==> config.mk <==
export PLATFORM = ihp-sg13g2
export DESIGN_NAME = lcd_bus_arbiter
export DESIGN_NICKNAME = d
export VERILOG_FILES = /design/src/rtl/lcd_bus_arbiter.sv
export SDC_FILE = /design/constraint.sdc
export NUM_CORES = 1
export LEC_CHECK = 0
export BUFFER_PORTS_ARGS = -buffer_cell sg13g2_buf_1
export CORE_UTILIZATION = 53
export CTS_CLUSTER_DIAMETER = 40
export DETAILED_ROUTE_END_ITERATION = 6
export PLACE_DENSITY = 0.91
export SLEW_MARGIN = 5
export SYNTH_ARGS = -nofsm -noshare
export SYNTH_HDL_FRONTEND = slang
export SYNTH_SLANG_ARGS = --single-unit
==> constraint.sdc <==
create_clock -name clk -period 1.1 [get_ports clk]
set_clock_uncertainty 0.05 [all_clocks]
set_input_delay 0.055 -clock clk [delete_from_list [all_inputs] [get_ports clk]]
set_output_delay 0.055 -clock clk [all_outputs]
set_load 0.02 [all_outputs]
==> src/rtl/lcd_bus_arbiter.sv <==
// lcd_bus_arbiter: owns the 128x64 dual-half graphic LCD write bus. Runs the
// panel reset + init sequence, then shares the bus between req0 (renderer)
// and req1 (overlay), producing SETUP / EN / HOLD timing for every word.
// Build option: define LCD_ARB_FIXED_PRIO_EN to make req0 always win when
// both request (req1 may starve); default build arbitrates round-robin.
module lcd_bus_arbiter #(
   parameter int unsigned RST_CYC = 4,
   parameter int unsigned EN_CYC  = 2
) (
   input  logic       clk,
   input  logic       rst,
   input  logic       req0,
   input  logic       req1,
   input  logic       di0,
   input  logic       di1,
   input  logic [1:0] cs0,
   input  logic [1:0] cs1,
   input  logic [7:0] data0,
   input  logic [7:0] data1,
   output logic       ack0,
   output logic       ack1,
   output logic       init_done,
   output logic [7:0] lcd_data,
   output logic       lcd_en,
   output logic       lcd_rw,
   output logic       lcd_rstn,
   output logic       lcd_cs1,
   output logic       lcd_cs2,
   output logic       lcd_di
);

   localparam int unsigned CNT_MAX = (RST_CYC > EN_CYC) ? RST_CYC : EN_CYC;
   localparam int unsigned CNT_W   = $clog2(CNT_MAX + 1);

   localparam logic [7:0] INIT_DISP_ON    = 8'h3F;
   localparam logic [7:0] INIT_START_LINE = 8'hC0;

   typedef enum logic [2:0] {
      ST_RST_HOLD,
      ST_INIT_LOAD,
      ST_SETUP,
      ST_EN_HI,
      ST_HOLD,
      ST_IDLE
   } state_t;

   // Word presented on the LCD pins: cs[0] selects left half, cs[1] right half.
   typedef struct packed {
      logic       di;
      logic [1:0] cs;
      logic [7:0] data;
   } payload_t;

   state_t           state_q;
   logic [CNT_W-1:0] cnt_q;
   payload_t         bus_q;
   logic             en_q;
   logic             rstn_q;
   logic             ack0_q;
   logic             ack1_q;
   logic             init_done_q;
   logic             init_idx_q;
   logic             gnt1_q;
`ifndef LCD_ARB_FIXED_PRIO_EN
   logic             rr_q;
`endif

   logic             gnt1_c;
   payload_t         pay0_c;
   payload_t         pay1_c;
   payload_t         pay_sel_c;

   assign pay0_c    = '{di: di0, cs: cs0, data: data0};
   assign pay1_c    = '{di: di1, cs: cs1, data: data1};
   assign pay_sel_c = gnt1_c ? pay1_c : pay0_c;

   // Grant selection for the current IDLE cycle (1 = req1 wins).
   always_comb begin
      gnt1_c = req1;
      if (req0 && req1) begin
`ifdef LCD_ARB_FIXED_PRIO_EN
         gnt1_c = 1'b0;
`else
         gnt1_c = rr_q;
`endif
      end
   end

   // Sequencer: reset hold, two init words, then arbitrated user transfers.
   always_ff @(posedge clk) begin
      if (rst) begin
         state_q     <= ST_RST_HOLD;
         cnt_q       <= '0;
         bus_q       <= '0;
         en_q        <= 1'b0;
         rstn_q      <= 1'b0;
         ack0_q      <= 1'b0;
         ack1_q      <= 1'b0;
         init_done_q <= 1'b0;
         init_idx_q  <= 1'b0;
         gnt1_q      <= 1'b0;
`ifndef LCD_ARB_FIXED_PRIO_EN
         rr_q        <= 1'b0;
`endif
      end else begin
         ack0_q <= 1'b0;
         ack1_q <= 1'b0;
         case (state_q)
            ST_RST_HOLD: begin
               if (cnt_q == CNT_W'(RST_CYC)) begin
                  rstn_q  <= 1'b1;
                  cnt_q   <= '0;
                  state_q <= ST_INIT_LOAD;
               end else begin
                  cnt_q <= cnt_q + CNT_W'(1);
               end
            end
            ST_INIT_LOAD: begin
               bus_q.data <= init_idx_q ? INIT_START_LINE : INIT_DISP_ON;
               bus_q.di   <= 1'b0;
               bus_q.cs   <= 2'b11;
               state_q    <= ST_SETUP;
            end
            ST_SETUP: begin
               en_q    <= 1'b1;
               cnt_q   <= CNT_W'(1);
               state_q <= ST_EN_HI;
            end
            ST_EN_HI: begin
               if (cnt_q == CNT_W'(EN_CYC)) begin
                  en_q    <= 1'b0;
                  state_q <= ST_HOLD;
                  // Init words are never acknowledged.
                  ack0_q  <= init_done_q & ~gnt1_q;
                  ack1_q  <= init_done_q & gnt1_q;
               end else begin
                  cnt_q <= cnt_q + CNT_W'(1);
               end
            end
            ST_HOLD: begin
               if (!init_done_q && !init_idx_q) begin
                  init_idx_q <= 1'b1;
                  state_q    <= ST_INIT_LOAD;
               end else begin
                  init_done_q <= 1'b1;
                  state_q     <= ST_IDLE;
               end
            end
            ST_IDLE: begin
               if (req0 || req1) begin
                  gnt1_q  <= gnt1_c;
                  bus_q   <= pay_sel_c;
`ifndef LCD_ARB_FIXED_PRIO_EN
                  rr_q    <= ~gnt1_c;
`endif
                  state_q <= ST_SETUP;
               end
            end
            default: begin
               state_q <= ST_RST_HOLD;
            end
         endcase
      end
   end

   assign ack0      = ack0_q;
   assign ack1      = ack1_q;
   assign init_done = init_done_q;
   assign lcd_data  = bus_q.data;
   assign lcd_di    = bus_q.di;
   assign lcd_cs1   = bus_q.cs[0];
   assign lcd_cs2   = bus_q.cs[1];
   assign lcd_en    = en_q;
   assign lcd_rstn  = rstn_q;
   assign lcd_rw    = 1'b0;

endmodule

* Word level (Yosys, flattened, before mapping)
Cells that the tools add are included.
** Word-level totals
- Output and inout bits :: 17
- Register bits after elaboration :: 25
- Word-level logic and storage cells :: 65
** Operators by class
- Muxes and demuxes :: 15
- Eq/ne operators :: 11
- Reduce and logical (&&, ||, !) cells :: 18
- Add/sub/neg operators :: 1
- Bitwise gates (word level) :: 7
** Operator list (number)
- $mux 11 :: 2
- $pmux 11 s2 :: 1
- $mux 3 :: 6
- $pmux 3 s6 :: 1
- $reduce_and 2->1 :: 7
- $eq 3x2->1 const B :: 3
- $eq 3x3->1 const B :: 3
- $pmux 3 s3 :: 1
- $mux 8 :: 1
- $ne 2x2->1 const B :: 4
- $not 1->1 :: 5
- $reduce_bool 2->1 :: 2
- $add 3x1->3 const B :: 1
- $eq 3x1->1 const B :: 1
- $logic_not 3->1 :: 1
- $reduce_and 3->1 :: 1
- $reduce_bool 3->1 :: 1
- $reduce_or 3->1 :: 1
- $and 1x1->1 :: 2
- $logic_and 1x1->1 :: 2
- $logic_not 1->1 :: 2
- $mux 1 :: 2
- $pmux 1 s2 :: 1
- $logic_or 1x1->1 :: 1

* Depth between registers and ports, before layout
- Depth in word-level cells :: 5
- Mapped depth :: 6
- Gate-level depth less buffers :: 4

* Least setup slack after synthesis
OpenSTA, ideal clock, no wires.
- Path kind :: reg-to-reg
- From :: reg state_q[1]
- To :: reg bus_q (netlist bit lcd_di)
- Setup time :: 117 ps
- Arrival :: 764 ps
- Required time :: 933 ps
- Stages on the path, launching flop included :: 6
- Slack :: 169 ps
- Cells stage by stage :: dfrbpq_1 > buf_16 > nand2b_2 > nor3_2 > and2_1 > a21o_1
** On the way
- Cells in the longest elaborated chain, start to end :: 3
- Elaborated cells between the ends (all ways) :: 6
- Those cells by class :: 3 x eq/ne; 1 x mux; 2 x reduce/logical
** RTL lines
- from (decl) :: RTL line 54 : state_t state_q;
- from (signal assigned) :: RTL line 92 : state_q <= ST_RST_HOLD;
- from (signal assigned) :: RTL line 113 : state_q <= ST_INIT_LOAD;
- from (signal assigned) :: RTL line 122 : state_q <= ST_SETUP;
- $eq 3x3->1 / $eq 3x1->1 (equally long branches) :: RTL line 108 : case (state_q)
- $ne 2x2->1 (no line) / $reduce_bool 2->1 (equally long branches)
- $reduce_and 2->1 (no line)
- to (signal assigned) :: RTL line 152 : bus_q <= pay_sel_c;
- to (decl) :: RTL line 56 : payload_t bus_q;
Parallel ways exist; a longest one is shown, timed or not.
A chain may end at the register's enable or synchronous reset.

* Worst setup path after layout
- From :: reg state_q[2]
- To :: reg state_q[0]
** On the way
- Cells in the longest elaborated chain, start to end :: 3
- Elaborated cells between the ends (all ways) :: 11
- Those cells by class :: 8 x eq/ne; 1 x mux; 2 x reduce/logical
** RTL lines (RTL line)
- $eq 3x3->1 (tied with other cells) :: 108
- $ne 2x2->1 (no line)
- $reduce_and 3->1 (no line)
Parallel ways exist; a longest one is shown, timed or not.

==> Implementation_results.wiki <==
{| class="wikitable"
! Metric !! Value
|-
| Outcome || finished clean
|-
| Switching power || about 0.83 mW
|-
| Clock insertion delay at the later pin of the skew report || 0.19 ns
|-
| Largest net degree at the start of global routing || 9
|-
| Yosys synthesis warning count || 1
|-
| Die Wd || 106.1 µm
|-
| Clock-pin transition on the worst setup and hold timing paths || ~0.050 ns
|-
| Area grow syn2layout || 20.38%
|-
| Power after layout || 2.906 mW
|-
| Most used DFF post-synth || sg13g2_dfrbpq_1
|-
| Clock tree from TritonCTS || done
|-
| Internal power || 2.075 mW
|-
| TritonCTS Buffers || 5
|-
| Share of layout cells above drive strength 1 || 6.375%
|-
| Library cell with the largest summed area after synthesis || sg13g2_dfrbpq_1
|-
| Sequential element share of the synthesized area || a little under half
|-
| Worst slack at placement || 0.07616 ns
|-
| Well-Tap Cells || 0
|-
| Area enclosed by the die boundary || 11260 µm²
|-
| Synthesized-area fraction occupied by and/or/nand/nor cells || 19.30%
|-
| Initial drt markers || 99
|-
| Core outline area || 4801 µm²
|-
| Detailed-route vias per instance || 5.454
|-
| Drt wl/cell || ~20 µm
|-
| Maximum vdd ir drop || 14270 µV
|-
| Detailed Place HPWL || 3.963 mm
|-
| Maximum number of buffers from clock root to sink || 2
|-
| Dominant combinational cell family by area after synthesis || compound AO/OA/AOI/OAI gates
|-
| Sw Ratio || 28.61%
|-
| Number of setup violations in the final report || 0
|-
| DRC Markers || 0
|-
| Post-DRT Antenna Nets || 0
|-
| Mux share of post-synthesis cell area || 2.031%
|-
| Critical path's slowest cell || sg13g2_dfrbpq_1
|-
| Final Hold Violating Endpoints || 0
|-
| Vias in the first global route || 1397
|-
| Maxcap violations || 0
|-
| Setup repair after global routing missed its margin || false
|-
| Synthesis-stage register bit count || 25
|-
| Fin crit share || between 90 and 100%
|-
| Clk pwr share || between 10% and 20%
|-
| Critical path peak fanout || 8
|-
| Final design instance area without fill || 3226 µm²
|-
| Slew Viols, Final || 0
|-
| Family with the most delay on the worst path || compound AO/OA/AOI/OAI gates
|-
| Required time worst endpoint || 1.10 ns
|-
| Vias post-DR || 1369
|-
| Logic pwr share || slightly above 30%
|-
| GRT Resource Usage Total || 6.590%
|-
| Non-filler cells in the finished layout || 251
|-
| Kind of end point of the critical path || register
|-
| Instance count after placement with tap cells included || 241
|-
| Clock tree root buffer cell || sg13g2_buf_4
|-
| Number of top-level pins || 43
|-
| Number of library cell types mapped by synthesis || 32
|-
| Syn Inst Count || 173
|-
| Maximum cell stage delay along the critical path || 0.22 ns
|-
| Max Clock Freq || 967.2 MHz
|-
| Series of cell instances along the critical path || buf_1 > and2_1 > o21ai_1 > a221oi_1
|-
| Post-detailed-placement cell area || 3097 µm²
|-
| Placer congestion estimate || 0.5307
|-
| Arrival time at the worst endpoint || 1.03 ns
|-
| Seq pwr share || 56.3%
|-
| Worst max-slew margin expressed relative to the limit || 90.97%
|-
| Starting utilization of the core area || ~56%
|-
| Num Clock Sinks || 25
|-
| Max-fanout violation count || 0
|-
| Number of antenna cells inserted || 0
|-
| Cell area power density || 900.8 nW/µm²
|-
| Count of buffer and inverter cells on the critical path || 1
|-
| Final period demand of the worst path || around 1.0 ns
|-
| H-tree depth || 2
|-
| Global-route wire length before repair || 8.049 mm
|-
| Fraction of post-synthesis cell area in the top cell type by area || 45.70%
|-
| Type of element launching the critical path || register
|-
| Most frequent cell after synthesis || sg13g2_o21ai_1
|-
| P_leak || about 110 nW
|-
| Top post-synthesis cells by count || 26 x sg13g2_o21ai_1, 25 x sg13g2_a21oi_1, 25 x sg13g2_dfrbpq_1
|-
| Standard-cell rows || 18
|-
| Number of port buffers || 41
|-
| Fraction of synthesized cell area in xor and xnor cells || 0.5416%
|-
| WL final || 5.019 mm
|-
| Number of hold buffers added after cts || 0
|-
| Worst Hold Class || in2reg
|-
| Layout net count || 276
|-
| Compound-gate portion of the synthesized area || 23.22%
|-
| Syn_area_per_cell || approximately 15 µm²
|-
| Transition at the pin with the smallest max-transition slack || 0.2263 ns
|-
| CP Class || reg2reg
|-
| Vertical die dimension || roughly 110 µm
|-
| Final worst-path setup slack || roughly 0.066 ns
|-
| Number of antenna violations at the first check in global routing || 0
|-
| Pre-antenna DRT Iters || 4
|-
| Cell area after synthesis || 2680 µm²
|-
| Setup TNS Final || 0 ns
|-
| Top cells by area, synth || sg13g2_dfrbpq_1 46%, sg13g2_o21ai_1 8.8%, sg13g2_a21oi_1 8.5%, sg13g2_and3_1 3.3%, sg13g2_inv_1 2.8%
|-
| Global route overflow || 0
|}
==> worst paths after layout <==
kind              start    endpoint  slack, ns  cells after the start
max          state_q[2]  state_q[0]       0.07                      4
min                 rst    lcd_rstn      0.001                      2
max reg2reg  state_q[2]  state_q[0]       0.07                      4
min reg2reg      gnt1_q        ack0       0.22                      1
==> timing repair <==
action                                  4_1_cts  5_1_grt
setup buffers                                 0        2
hold endpoints to repair                      0        0
endpoints found under the setup margin        0        6
gates resized for setup                       0        4
==> per-layer routing <==
metal / up-vias / GRT usage (%) / wire [µm]
Metal1: 748 / - / -
Metal4: 0 / 0.2630 / 189
Metal5: - / 0 / 0
Metal3: 33 / 9.397 / 2068
Metal2: 588 / 17.80 / 2760
==> stage by stage <==
step           hold slack, ns  utilization (%)
2_1_floorplan         0.06372                -
3_3_place_gp           0.2004            64.51
3_5_place_dp           0.2061            64.51
4_1_cts              0.001715            66.36
5_1_grt              0.007168            67.20
6_report             0.001150            67.20
==> registers in the layout (all words and copies together) (netlist names) <==
| name | cells |
|---|---|
| ack1 | 1 |
| init_idx_q | 1 |
| lcd_data | 8 |
| rr_q | 1 |
| lcd_en | 1 |
| ack0 | 1 |
| lcd_cs1 | 1 |
| lcd_rstn | 1 |
| state_q | 3 |
| init_done | 1 |
| lcd_cs2 | 1 |
| lcd_di | 1 |
| cnt_q | 3 |
| gnt1_q | 1 |
==> area by class of cell <==
type / count / area (µm²)
fillers: 251 / 1575
multi-input cells: 121 / 1234
flip-flops and latches: 25 / 1225
repair buffers: 57 / 413.7
tie cells: 26 / 188.7
inverters: 14 / 76.20
clock buffers: 5 / 72.58
clock inverters: 3 / 16.33
==> kinds of logic after synthesis <==
family          count (synthesis)
compound gates                 63
xor+xnor                        1
buf+inv                        25
flops                          25
mux                             3
other cells                     2
simple gates                   54
==> power by group through the flow <==
stage / sequential (mW) / clock (mW) / combinational, mW
2_1_floorplan: 1.73 / 0 / 0.643
3_3_place_gp: 1.65 / 0 / 0.843
3_5_place_dp: 1.66 / 0 / 0.854
4_1_cts: 1.64 / 0.383 / 0.868
5_1_grt: 1.66 / 0.418 / 0.998
6_report: 1.64 / 0.373 / 0.896
==> cells in the final DEF (no fill, tap or decap), types with 3 or more instances in the layout <==
cell | netlist | routed
sg13g2_a21o_1 | 6 | 6
sg13g2_a21oi_1 | 25 | 25
sg13g2_a221oi_1 | 4 | 4
sg13g2_and2_1 | 5 | 5
sg13g2_and3_1 | 7 | 7
sg13g2_buf_1 | 3 | 57
sg13g2_buf_4 | 2 | 5
sg13g2_dfrbpq_1 | 25 | 25
sg13g2_inv_1 | 14 | 17
sg13g2_mux2_1 | 3 | 3
sg13g2_nand2_1 | 5 | 5
sg13g2_nand2b_1 | 8 | 6
sg13g2_nand2b_2 | 1 | 3
sg13g2_nand3_1 | 3 | 3
sg13g2_nor2_1 | 7 | 6
sg13g2_nor2_2 | 3 | 4
sg13g2_nor2b_1 | 5 | 5
sg13g2_nor3_1 | 5 | 5
sg13g2_o21ai_1 | 26 | 26
sg13g2_tiehi | 1 | 25
(Power assumes the default switching activity.)
